## src/rtl/uart_bus_bridge.sv

```systemverilog
// uart_bus_bridge
//   Turns a byte stream from a uart_rx into single on-chip bus transactions
//   and returns the response bytes through a uart_tx.
//   Frames are big-endian (MSB byte first):
//     read : 0x52, addr[ADDR_WIDTH/8 bytes]
//     write: 0x57, addr[ADDR_WIDTH/8 bytes], data[DATA_WIDTH/8 bytes]
//   Responses: 0x4B ('K') [+ read data bytes], 0x45 ('E') on bus timeout,
//   0x3F ('?') on an unknown command byte.
//
// Ports
//   clk, n_rst          clock, asynchronous active-low reset
//   i_rx_data/_valid    received byte, one-cycle valid pulse
//   o_tx_data/_valid    byte to transmit; i_tx_busy from the transmitter
//   o_bus_req/_rnw/_addr/_wdata, i_bus_ack, i_bus_rdata   bus master side
//   o_busy              a frame is in progress (state is not IDLE)
//   o_err               one-cycle pulse: bad command, RX gap timeout,
//                       bus timeout, or a byte dropped while busy
//   dbg_state           current FSM state (IDLE=0 ADDR=1 WDATA=2 BUS=3 RESP=4)
//
// Handshakes
//   rx : i_rx_data is taken in any cycle i_rx_data_valid is high; there is no
//        back-pressure, so bytes arriving in BUS or RESP are dropped.
//   tx : a byte is consumed in a cycle with o_tx_data_valid=1 and
//        i_tx_busy=0; valid then stays low for one cycle so the transmitter
//        can raise busy before the next byte is offered.
//   bus: o_bus_req is held with stable rnw/addr/wdata until the cycle
//        i_bus_ack is seen (read data sampled that cycle) or the timeout.
module uart_bus_bridge #(
  parameter int ADDR_WIDTH  = 32,
  parameter int DATA_WIDTH  = 32,
  parameter int RX_TIMEOUT  = 500000,
  parameter int BUS_TIMEOUT = 1024
) (
  input  logic                  clk,
  input  logic                  n_rst,
  input  logic [7:0]            i_rx_data,
  input  logic                  i_rx_data_valid,
  output logic [7:0]            o_tx_data,
  output logic                  o_tx_data_valid,
  input  logic                  i_tx_busy,
  output logic                  o_bus_req,
  output logic                  o_bus_rnw,
  output logic [ADDR_WIDTH-1:0] o_bus_addr,
  output logic [DATA_WIDTH-1:0] o_bus_wdata,
  input  logic                  i_bus_ack,
  input  logic [DATA_WIDTH-1:0] i_bus_rdata,
  output logic                  o_busy,
  output logic                  o_err,
  output logic [2:0]            dbg_state
);

  localparam int ABYTES = ADDR_WIDTH / 8;
  localparam int DBYTES = DATA_WIDTH / 8;
  localparam int MAXB   = (ABYTES > DBYTES) ? ABYTES : DBYTES;
  localparam int BC_W   = $clog2(MAXB) + 1;
  localparam int GAP_W  = $clog2(RX_TIMEOUT) + 1;
  localparam int BTO_W  = $clog2(BUS_TIMEOUT) + 1;
  localparam int RL_W   = $clog2(DBYTES + 1) + 1;
  localparam int RESP_W = 8 + DATA_WIDTH;

  localparam logic [7:0] CMD_READ  = 8'h52;
  localparam logic [7:0] CMD_WRITE = 8'h57;
  localparam logic [7:0] RSP_OK    = 8'h4B;
  localparam logic [7:0] RSP_BUSTO = 8'h45;
  localparam logic [7:0] RSP_BAD   = 8'h3F;

  typedef enum logic [2:0] {
    S_IDLE  = 3'd0,
    S_ADDR  = 3'd1,
    S_WDATA = 3'd2,
    S_BUS   = 3'd3,
    S_RESP  = 3'd4
  } state_t;

  state_t                state_q, state_d;
  logic                  rnw_q, rnw_d;
  logic [ADDR_WIDTH-1:0] addr_q, addr_d;
  logic [DATA_WIDTH-1:0] wdata_q, wdata_d;
  logic [BC_W-1:0]       byte_cnt_q, byte_cnt_d;
  logic [GAP_W-1:0]      gap_cnt_q, gap_cnt_d;
  logic [BTO_W-1:0]      bus_cnt_q, bus_cnt_d;
  logic                  req_q, req_d;
  logic                  tx_valid_q, tx_valid_d;
  // Response bytes are queued MSB first; the top byte is the one on o_tx_data.
  logic [RESP_W-1:0]     resp_q, resp_d;
  logic [RL_W-1:0]       resp_left_q, resp_left_d;
  logic                  err_q, err_d;

  always_ff @(posedge clk or negedge n_rst) begin
    if (!n_rst) begin
      state_q     <= S_IDLE;
      rnw_q       <= 1'b0;
      addr_q      <= '0;
      wdata_q     <= '0;
      byte_cnt_q  <= '0;
      gap_cnt_q   <= '0;
      bus_cnt_q   <= '0;
      req_q       <= 1'b0;
      tx_valid_q  <= 1'b0;
      resp_q      <= '0;
      resp_left_q <= '0;
      err_q       <= 1'b0;
    end else begin
      state_q     <= state_d;
      rnw_q       <= rnw_d;
      addr_q      <= addr_d;
      wdata_q     <= wdata_d;
      byte_cnt_q  <= byte_cnt_d;
      gap_cnt_q   <= gap_cnt_d;
      bus_cnt_q   <= bus_cnt_d;
      req_q       <= req_d;
      tx_valid_q  <= tx_valid_d;
      resp_q      <= resp_d;
      resp_left_q <= resp_left_d;
      err_q       <= err_d;
    end
  end

  always_comb begin
    state_d     = state_q;
    rnw_d       = rnw_q;
    addr_d      = addr_q;
    wdata_d     = wdata_q;
    byte_cnt_d  = byte_cnt_q;
    gap_cnt_d   = gap_cnt_q;
    bus_cnt_d   = bus_cnt_q;
    req_d       = req_q;
    tx_valid_d  = tx_valid_q;
    resp_d      = resp_q;
    resp_left_d = resp_left_q;
    err_d       = 1'b0;

    case (state_q)
      S_IDLE: begin
        byte_cnt_d = '0;
        gap_cnt_d  = '0;
        bus_cnt_d  = '0;
        if (i_rx_data_valid) begin
          if (i_rx_data == CMD_READ) begin
            rnw_d   = 1'b1;
            state_d = S_ADDR;
          end else if (i_rx_data == CMD_WRITE) begin
            rnw_d   = 1'b0;
            state_d = S_ADDR;
          end else begin
            resp_d      = {RSP_BAD, {DATA_WIDTH{1'b0}}};
            resp_left_d = RL_W'(1);
            tx_valid_d  = 1'b1;
            err_d       = 1'b1;
            state_d     = S_RESP;
          end
        end
      end

      S_ADDR, S_WDATA: begin
        // A byte in the same cycle the gap limit is hit wins over the timeout.
        if (i_rx_data_valid) begin
          gap_cnt_d = '0;
          if (state_q == S_ADDR) begin
            addr_d = (addr_q << 8) | ADDR_WIDTH'(i_rx_data);
            if (byte_cnt_q == BC_W'(ABYTES - 1)) begin
              byte_cnt_d = '0;
              state_d    = rnw_q ? S_BUS : S_WDATA;
            end else begin
              byte_cnt_d = byte_cnt_q + BC_W'(1);
            end
          end else begin
            wdata_d = (wdata_q << 8) | DATA_WIDTH'(i_rx_data);
            if (byte_cnt_q == BC_W'(DBYTES - 1)) begin
              byte_cnt_d = '0;
              state_d    = S_BUS;
            end else begin
              byte_cnt_d = byte_cnt_q + BC_W'(1);
            end
          end
        end else if (gap_cnt_q == GAP_W'(RX_TIMEOUT - 1)) begin
          gap_cnt_d  = '0;
          byte_cnt_d = '0;
          err_d      = 1'b1;
          state_d    = S_IDLE;
        end else begin
          gap_cnt_d = gap_cnt_q + GAP_W'(1);
        end
      end

      S_BUS: begin
        if (i_rx_data_valid) err_d = 1'b1;
        if (!req_q) begin
          // Entry cycle: raise the request for the following cycle.
          req_d     = 1'b1;
          bus_cnt_d = '0;
        end else if (i_bus_ack) begin
          // Ack on the last allowed cycle still counts as success.
          req_d       = 1'b0;
          resp_d      = rnw_q ? {RSP_OK, i_bus_rdata} : {RSP_OK, {DATA_WIDTH{1'b0}}};
          resp_left_d = rnw_q ? RL_W'(DBYTES + 1) : RL_W'(1);
          tx_valid_d  = 1'b1;
          state_d     = S_RESP;
        end else if (bus_cnt_q == BTO_W'(BUS_TIMEOUT - 1)) begin
          req_d       = 1'b0;
          resp_d      = {RSP_BUSTO, {DATA_WIDTH{1'b0}}};
          resp_left_d = RL_W'(1);
          tx_valid_d  = 1'b1;
          err_d       = 1'b1;
          state_d     = S_RESP;
        end else begin
          bus_cnt_d = bus_cnt_q + BTO_W'(1);
        end
      end

      S_RESP: begin
        if (i_rx_data_valid) err_d = 1'b1;
        if (tx_valid_q) begin
          if (!i_tx_busy) begin
            tx_valid_d  = 1'b0;
            resp_d      = resp_q << 8;
            resp_left_d = resp_left_q - RL_W'(1);
            if (resp_left_q == RL_W'(1)) state_d = S_IDLE;
          end
        end else begin
          // One-cycle gap after a consume is over; offer the next byte.
          tx_valid_d = 1'b1;
        end
      end

      default: state_d = S_IDLE;
    endcase
  end

  assign o_tx_data       = resp_q[RESP_W-1 -: 8];
  assign o_tx_data_valid = tx_valid_q;
  assign o_bus_req       = req_q;
  assign o_bus_rnw       = rnw_q;
  assign o_bus_addr      = addr_q;
  assign o_bus_wdata     = wdata_q;
  assign o_busy          = (state_q != S_IDLE);
  assign o_err           = err_q;
  assign dbg_state       = state_q;

endmodule

```

## config.mk

```make
export PLATFORM = asap7
export DESIGN_NAME = uart_bus_bridge
export DESIGN_NICKNAME = d
export VERILOG_FILES = /design/src/rtl/uart_bus_bridge.sv
export SDC_FILE = /design/constraint.sdc
export NUM_CORES = 1
export LEC_CHECK = 0
export BUFFER_PORTS_ARGS = -buffer_cell BUFx2_ASAP7_75t_R
export CAP_MARGIN = 40
export CORE_UTILIZATION = 45
export CORNER = WC
export DETAILED_ROUTE_END_ITERATION = 10
export GPL_ROUTABILITY_DRIVEN = 0
export PLACE_DENSITY = 0.67
export SLEW_MARGIN = 15
export SYNTH_ARGS = -nofsm -noshare
export SYNTH_HDL_FRONTEND = slang
export SYNTH_SLANG_ARGS = --single-unit
```

## constraint.sdc

```tcl
# times in ps, capacitances in fF
create_clock -name clk -period 550 [get_ports clk]
set_input_delay 27.5 -clock clk [delete_from_list [all_inputs] [get_ports clk]]
set_output_delay 27.5 -clock clk [all_outputs]
set_load 2 [all_outputs]
```

==> results.cfg, run 1 <==
[power_and_ir_drop]
pwr-share-comb_pct = 48.0
irDropWorstVdd_mv = 3.91
p_sw_mw = 0.509
p_seq_share_pct = 34.4
p_total_mw = 1.31
cellLeakagePower_nw = 1360
p_clk_share_pct = 17.6
power.share.switching_pct = 38.7
power_density_mw_per_mm2 = 9110
internal_power_mw = 0.804

[sta]
rsz0062_at_grt = no
setup_ws_ps = 23.6
finalSetupViolations = 0
max_freq_mhz = 1900
worstMarginPinSlew_ps = 253
hold_viol_final = 0
skew_ps = 11.4
slew_headroom_pct = 20.8
min_period_ps = 526
slew_viol_final = 0
period_share_pct = 95.7
fin_setup_tns_ps = 0

[route]
vias = 8054
viasPerCell = 6.29
drtIter0Drc = 166
wl_per_cell_um = 1.72
dr.pass1.iters = 3
wl_mm = 2.20
postRouteAntennaNets = 0
drc_errors = 0

[synthesis]
yosys-top-cells-count = 149 x DFFASRHQNx1, 123 x INVx1, 76 x NAND2x1
synth_cells = 730
synth_top_area_share_pct = 51.8
ys.flop_type = DFFASRHQNx1
ys_types = 33
yosysMostFrequentCell = DFFASRHQNx1
yosysSeqAreaShare_pct = 51.8
syn_area_per_cell_um2 = 0.149
synthArstFlopShare_pct = 100
ys.warnings.count = 1
syn-cell-area_um2 = 109
netlist_top_cells_area = DFFASRHQNx1 52%, OA21x2 6.6%, NAND2x1 6.1%
ys_ff_latch = 149
yosysTopAreaCell = DFFASRHQNx1

[die]
row_count = 57
core-area_um2 = 239
die_area_um2 = 308
io-pin-count = 125
start_util_pct = 45.7
die_h_um = 17.6
fp.dieW_um = 17.6

[global_route]
track_usage_pct = 8.86
grt_pass1_vias = 7378
use_m3_pct = 18.6
grtUsagem4_pct = 2.63
grt_pass1_wl_mm = 3.57
gr-total-overflow = 0
busiest_layer = M2
use_m2_pct = 20.3
grt_start_max_net_pins = 84

[clock_network]
clkTransAtPathRegs_ps = 25
cts_sinks = 149
cts_made_buffers = 17
cts_root_buf = BUFx4
cts_tree = built
clock_path_buffers = 2
clk_latency_ps = 126
cts-htree-levels = 4

[setup_path]
required_ps = 661
worstSetupPathType = register to register
r2r-start = bus_cnt_q[7]$_DFFE_PN0P_
arrival_ps = 637
regToRegEndpoint = resp_q[8]$_DFFE_PN0P_
r2r_cells = 9
end_kind = register
r2r_slack_ps = 24
cp_max_fo = 12
startpoint_type = register

[placement]
dp_hpwl_mm = 1.50
port_buffers = 124
placed_area_um2 = 128
dp.cells = 1110
pre_cts_ws_ps = 22.0

[min_path]
worstHoldPathType = input port to asynchronous set/reset pin

[status]
status = finished clean

[finish]
syn_to_final_growth_pct = 32.3
fin_cells = 1281
seqCellArea_um2 = 56.5
drive_above_1_share_pct = 38.8
fill_cells = 1220
multi_input_area_um2 = 43.4
nets = 1199
fin_area_um2 = 144
n_antenna_cell = 0

[run]
maxCapViolCount = 0
==> state kept, by name, summed over array words and instances (netlist names) <==
register,flops
bus_cnt_q,11
o_bus_wdata,32
gap_cnt_q,20
o_bus_rnw,1
resp_left_q,4
resp_q,40
o_err,1
dbg_state,3
o_bus_req,1
o_tx_data_valid,1
o_bus_addr,32
byte_cnt_q,3
==> placed cells by master, fill, tap and decap left out, drive strengths merged <==
cell / instances
BUF: 323
DFFASRHQN: 149
TIEHI: 149
INV: 132
NAND2: 76
OA21: 70
AOI21: 48
AO21: 45
AND2: 30
AND3: 24
AOI221: 24
OAI21: 18
OR3: 17
OR2: 9
AND4: 8
OR5: 8
OR4: 8
NOR2: 4
AO32: 4
CKINVDC: 4
OAI22: 3
XOR2: 3
OA211: 2
AOI211: 2
XNOR2: 1
NOR3: 1
AO31: 1
NAND3: 1
AO221: 1
AOI22: 1
AO22: 1
==> cell families (layout without fill, tap and decap cells) <==
family,after synthesis,count (layout),synth area share (%)
other,1,149,0.0401
XOR/XNOR,4,4,0.588
buffers and inverters,170,459,8.39
AO/OA/AOI/OAI,220,220,23.7
flip-flops,149,149,51.8
AND/OR/NAND/NOR,186,186,15.5
==> final cells by class <==
type / instances / share of cell area [%]
sequential: 149 / 39.2
clock inverter: 13 / 1.56
tie: 149 / 4.52
inverter: 123 / 3.73
tap: 114 / 2.31
clock buffer: 19 / 2.53
timing repair buffer: 304 / 16.1
multi-input combinational: 410 / 30.1
==> worst max path at each step <==
| stage | startpoint | to | slack (ps) | cells after the start |
|---|---|---|---|---|
| 2_1_floorplan | gap_cnt_q[0]$_DFFE_PN0P_ | gap_cnt_q[17]$_DFFE_PN0P_ | -1 | 7 |
| 5_1_grt | bus_cnt_q[7]$_DFFE_PN0P_ | resp_q[12]$_DFFE_PN0P_ | 6 | 8 |
| 6_report | bus_cnt_q[7]$_DFFE_PN0P_ | resp_q[8]$_DFFE_PN0P_ | 24 | 9 |
| 4_1_cts | bus_cnt_q[7]$_DFFE_PN0P_ | resp_q[19]$_DFFE_PN0P_ | 13 | 8 |
| 3_3_place_gp | bus_cnt_q[7]$_DFFE_PN0P_ | resp_q[14]$_DFFE_PN0P_ | 27 | 8 |
| 3_5_place_dp | bus_cnt_q[7]$_DFFE_PN0P_ | resp_q[14]$_DFFE_PN0P_ | 22 | 8 |
==> worst max-delay path, stage by stage (launching register included) <==
cell and delay [ps]:
DFFASRHQNx1 105, OR5x1 83, OR5x1 81, AO21x1 44, AO21x2 57, BUFx12f 37
BUFx6f 32, AOI221x1 21, BUFx2 36, AOI21x1 13
==> repair_timing <==
action                     CTS  global route
hold endpoints to repair   138             2
hold buffers               131             2
setup endpoints to repair    0            16
setup buffers                0             6
==> routing by layer <==
layer / wire [µm] / vias up
M6: 0 / 0
M2: 815 / 4466
M5: 56 / 0
M4: 194 / 71
M1: - / 3116
M7: 0 / -
M3: 1130 / 401
==> through the flow <==
stage                     hold WS (ps)  utilization [%]
final                             1.05             60.4
after global routing              1.80             60.4
after CTS                        0.305             60.1
after detailed placement          57.9             53.6
after global placement            56.4             53.6
after floorplan                 -0.748                -
==> power by group through the flow <==
stage | Combinational [mW] | Clock, mW | Sequential, mW
after global routing | 0.667 | 0.242 | 0.459
after global placement | 0.577 | 0 | 0.456
after detailed placement | 0.581 | 0 | 0.457
final | 0.631 | 0.231 | 0.452
after CTS | 0.616 | 0.233 | 0.452
after floorplan | 0.458 | 0 | 0.449
Power figures use the tool's default switching activity.
==> run 2, diff against run 1 <==
--- a/config.mk
+++ b/config.mk
@@ -7,11 +7,13 @@
 export LEC_CHECK = 0
 export BUFFER_PORTS_ARGS = -buffer_cell BUFx2_ASAP7_75t_R
 export CAP_MARGIN = 40
-export CORE_UTILIZATION = 45
+export CELL_PAD_IN_SITES_DETAIL_PLACEMENT = 0
+export CELL_PAD_IN_SITES_GLOBAL_PLACEMENT = 1
+export CORE_UTILIZATION = 42
 export CORNER = WC
 export DETAILED_ROUTE_END_ITERATION = 10
 export GPL_ROUTABILITY_DRIVEN = 0
-export PLACE_DENSITY = 0.67
+export PLACE_DENSITY = 0.76
 export SLEW_MARGIN = 15
 export SYNTH_ARGS = -nofsm -noshare
 export SYNTH_HDL_FRONTEND = slang
==> results.cfg, run 2 (synthesis results as in run 1) <==
[status]
status = finished clean

[setup_path]
arrival_ps = 658
crit_chain = OR5x1 > OR5x1 > AO21x1 > AO21x2 > BUFx10 > AOI21x1 > BUFx2 > AOI21x1 > BUFx2
r2r-start = bus_cnt_q[7]$_DFFE_PN0P_
cp_max_fo = 26
end_kind = register
regToRegEndpoint = resp_q[2]$_DFFE_PN0P_
startpoint_type = register
slowest_delay_ps = 101
worstSetupPathType = register to register
cp_slowest_cell = DFFASRHQNx1
r2r_cells = 9
r2r_slack_ps = 10
required_ps = 668

[global_route]
grt_pass1_vias = 7482
grt_pass1_wl_mm = 3.58
gr-total-overflow = 0
track_usage_pct = 8.35
grt_start_max_net_pins = 69

[die]
core-area_um2 = 255
start_util_pct = 42.7
row_count = 59
fp.dieW_um = 18.1
io-pin-count = 125
die_h_um = 18.1
die_area_um2 = 328

[finish]
syn_to_final_growth_pct = 32.1
drive_above_1_share_pct = 38.9
largest_reg_flops = 40
nets = 1200
final_common_cell = BUFx2
regMostFlops = resp_q
n_antenna_cell = 0
fin_cells = 1286
final_util_pct = 56.4
fin_area_um2 = 144
final_cell_mix = 290 x BUFx2, 149 x DFFASRHQNx1, 149 x TIEHIx1, 123 x INVx1, 76 x NAND2x1

[sta]
skew_ps = 8.96
max_freq_mhz = 1850
slew_headroom_pct = 47.6
rsz0062_at_grt = yes
min_period_ps = 540
slew_viol_final = 0
worstMarginPinSlew_ps = 168
setup_ws_ps = 9.92
fin_setup_tns_ps = 0
finalSetupViolations = 0
hold_viol_final = 0
period_share_pct = 98.2

[power_and_ir_drop]
irDropWorstVdd_mv = 3.75
cellLeakagePower_nw = 1370
power_density_mw_per_mm2 = 9060

[route]
drtIter0Drc = 185
vias = 7995
viasPerCell = 6.22
dr.pass1.iters = 4
wl_mm = 2.20
routedLengthm2_um = 851
route.m3.wl_mm = 1.11
drc_errors = 0
wl_m4_um = 179
wl_per_cell_um = 1.71
postRouteAntennaNets = 0

[clock_network]
cts_root_buf = BUFx4
clk_latency_ps = 127
clock_path_buffers = 2
clkTransAtPathRegs_ps = 25
cts_sinks = 149
cts-htree-levels = 4
cts_made_buffers = 17
cts_tree = built

[placement]
dp_hpwl_mm = 1.54
port_buffers = 124
dp.cells = 1118
pre_cts_ws_ps = 3.98
placed_area_um2 = 128

[min_path]
worstHoldPathType = input port to asynchronous set/reset pin

[run]
maxCapViolCount = 0
-- run 2: cell count changes in the layout (fill, tap and decap cells not counted), moves of 2 or more --
cell,change
INVx3,+2
BUFx3,-3
BUFx2,+2
INVx6,+2
-- run 2: worst max path at each step --
| stage | startpoint | slack [ps] | cells past startpoint | to |
|---|---|---|---|---|
| after floorplan | gap_cnt_q[0]$_DFFE_PN0P_ | -1 | 7 | gap_cnt_q[17]$_DFFE_PN0P_ |
| after global placement | dbg_state[2]$_DFFE_PN0P_ | 11 | 8 | resp_q[22]$_DFFE_PN0P_ |
| after detailed placement | dbg_state[2]$_DFFE_PN0P_ | 4 | 8 | resp_q[12]$_DFFE_PN0P_ |
| after CTS | bus_cnt_q[7]$_DFFE_PN0P_ | 7 | 9 | resp_q[2]$_DFFE_PN0P_ |
| after global routing | bus_cnt_q[7]$_DFFE_PN0P_ | -4 | 9 | resp_q[2]$_DFFE_PN0P_ |
| final | bus_cnt_q[7]$_DFFE_PN0P_ | 10 | 9 | resp_q[2]$_DFFE_PN0P_ |
-- run 2: power by group --
part | total (mW) | switching [mW] | leakage, nW | internal [mW]
clock network | 0.227 | 0.112 | 95.8 | 0.115
registers | 0.451 | 0.0677 | 341 | 0.383
logic | 0.626 | 0.328 | 930 | 0.298
-- run 2: final cells by class --
type | instances | area [µm²]
fillers | 1345 | 111
flip-flops and latches | 149 | 56.5
multi-input cells | 410 | 43.4
repair buffers | 305 | 23.3
tie cells | 149 | 6.52
inverters | 123 | 5.38
clock buffers | 18 | 3.44
well taps | 118 | 3.44
clock inverters | 14 | 2.11
-- run 2: critical path, delay by kind of cell (launching register included) --
family / cells / cell delay [ps]
DFF: 1 / 101
AOI/OAI and AO/OA: 4 / 136
buffers and inverters: 3 / 115
and+or+nand+nor: 2 / 170
-- run 2: what timing repair did --
| action | 4_1_cts | 5_1_grt |
|---|---|---|
| setup buffers | 0 | 1 |
| setup endpoints to repair | 2 | 18 |
| hold endpoints to repair | 122 | 0 |
| hold buffers | 135 | 0 |
| pin swaps | 0 | 0 |
-- run 2: metal layers --
metal	GRT usage (%)	part of all wire (%)
M4	2.30	8.1
M6	0	0
M3	17.1	50
M5	1.98	2.5
M7	0	0
M2	19.5	39
-- run 2: per-stage QoR --
step	total power, mW	hold WS [ps]
detailed placement	1.04	57.4
floorplan	0.907	-0.748
global placement	1.03	55.9
CTS	1.31	0.927
global route	1.36	0.100
finish	1.30	2.42
==> run 3, diff against run 2 <==
--- a/config.mk
+++ b/config.mk
@@ -13,7 +13,7 @@
 export CORNER = WC
 export DETAILED_ROUTE_END_ITERATION = 10
 export GPL_ROUTABILITY_DRIVEN = 0
-export PLACE_DENSITY = 0.76
+export PLACE_DENSITY_LB_ADDON = 0.1
 export SLEW_MARGIN = 15
 export SYNTH_ARGS = -nofsm -noshare
 export SYNTH_HDL_FRONTEND = slang
==> results.cfg, run 3 (synthesis results as in run 1) <==
[placement]
dp.cells = 1117
pre_cts_ws_ps = 24.0
port_buffers = 124
dp_hpwl_mm = 1.51

[global_route]
gr-total-overflow = 0
grt_pass1_wl_mm = 3.66
grt_pass1_vias = 7550
grt_start_max_net_pins = 63
track_usage_pct = 8.52

[status]
status = finished clean

[min_path]
worstHoldPathType = input port to register
hold_depth = 5

[sta]
skew_ps = 8.79
fin_hold_ws_ps = 1.49
finalSetupViolations = 0
worstMarginPinSlew_ps = 159
slew_viol_final = 0
hold_viol_final = 0
slew_headroom_pct = 50.4
min_period_ps = 535
max_freq_mhz = 1870
period_share_pct = 97.2
fin_setup_tns_ps = 0
rsz0062_at_grt = no
setup_ws_ps = 15.4

[setup_path]
startpoint = bus_cnt_q[7]$_DFFE_PN0P_
r2r_cells = 8
worstSetupPathType = register to register
worstSetupEndpoint = resp_q[9]$_DFFE_PN0P_
arrival_ps = 645
r2r_slack_ps = 15
required_ps = 660
cp_max_fo = 15
path_common_cell = OR5x1
startpoint_type = register
end_kind = register
regToRegEndpoint = resp_q[9]$_DFFE_PN0P_
slowest_delay_ps = 92
cp_slowest_cell = DFFASRHQNx1
crit_chain = OR5x1 > OR5x1 > AO21x1 > AO21x2 > BUFx3 > AOI221x1 > BUFx2 > AOI21x1
r2r-start = bus_cnt_q[7]$_DFFE_PN0P_

[route]
viasPerCell = 6.26
drtIter0Drc = 219
wl_mm = 2.23
wl_per_cell_um = 1.73
postRouteAntennaNets = 0
vias = 8035
drc_errors = 0
dr.pass1.iters = 4

[clock_network]
cts_tree = built
cts_sinks = 149
cts_made_buffers = 17
clk_latency_ps = 125
cts_root_buf = BUFx4
clock_path_buffers = 2
clkTransAtPathRegs_ps = 25
cts-htree-levels = 4

[power_and_ir_drop]
power_density_mw_per_mm2 = 9060
irDropWorstVdd_mv = 3.85
cellLeakagePower_nw = 1360

[finish]
n_antenna_cell = 0
largest_reg_flops = 40
fin_cells = 1283
syn_to_final_growth_pct = 31.8
regMostFlops = resp_q
final_common_cell = BUFx2
final_cell_mix = 286 x BUFx2, 149 x DFFASRHQNx1, 149 x TIEHIx1, 123 x INVx1, 76 x NAND2x1
nets = 1197
drive_above_1_share_pct = 38.8
final_util_pct = 56.2

[die]
core-area_um2 = 255
row_count = 59
die_area_um2 = 328
die_h_um = 18.1
io-pin-count = 125
start_util_pct = 42.7
fp.dieW_um = 18.1

[run]
maxCapViolCount = 0
[run 3: cell count changes in the layout (fill, tap and decap cells not counted)]
cell          previous run  this run
BUFx2                  290       286
INVx6                    5         1
BUFx6f                   7        10
INVx4                    1         3
BUFx10                  18        17
BUFx8                    1         2
CKINVDCx6p67             2         1
INVx5                    2         3
NOR2x1                   4         3
NOR2x2                   0         1
[run 3: how the worst min path moves through the flow]
stage          slack [ps]                    endpoint          from
5_1_grt                 1       o_bus_rnw$_DFFE_PN0P_  i_rx_data[2]
2_1_floorplan        -0.7    bus_cnt_q[0]$_DFFE_PN0P_         n_rst
4_1_cts               0.6       o_bus_rnw$_DFFE_PN0P_  i_rx_data[2]
6_report                1       o_bus_rnw$_DFFE_PN0P_  i_rx_data[2]
3_3_place_gp           54  o_bus_addr[31]$_DFFE_PN0P_         n_rst
3_5_place_dp           55  o_bus_addr[31]$_DFFE_PN0P_         n_rst
[run 3: stage by stage]
| step | cell area, µm² | power (mW) |
|---|---|---|
| after floorplan | 115 | 0.907 |
| after global placement | 128 | 1.03 |
| after detailed placement | 128 | 1.03 |
| after CTS | 143 | 1.30 |
| after global routing | 144 | 1.36 |
| final | 144 | 1.30 |
[run 3: power by group]
part	total, mW	switching (mW)	internal, mW
registers	0.449	0.0653	0.383
clock network	0.229	0.107	0.122
logic	0.624	0.328	0.295
total	1.30	0.500	0.800
[run 3: final cells by class]
type	instances	area (µm²)
multi-input cells	410	43.4
inverters	123	5.38
tie cells	149	6.52
fillers	1441	112
flip-flops and latches	149	56.5
clock buffers	20	3.82
well taps	118	3.44
clock inverters	12	1.57
repair buffers	302	23.0
[run 3: timing repair]
item / 4_1_cts / 5_1_grt
setup buffers: 0 / 3
endpoints found under the hold margin: 116 / 0
hold buffers: 131 / 0
endpoints found under the setup margin: 0 / 24
[run 3: metal layers]
metal | vias up | routed length, µm | GRT usage, %
M5 | 0 | 57 | 1.92
M7 | - | 0 | 0
M3 | 338 | 1110 | 17.1
M2 | 4515 | 882 | 20.3
M1 | 3112 | - | -
M4 | 70 | 172 | 2.48
M6 | 0 | 0 | 0
[run 3: worst max-delay path, delay by kind of cell (launching register included)]
family                 cells  cell delay [ps]
AO/OA/AOI/OAI              4              152
buffers and inverters      2               99
flip-flops                 1               92
AND/OR/NAND/NOR            2              172
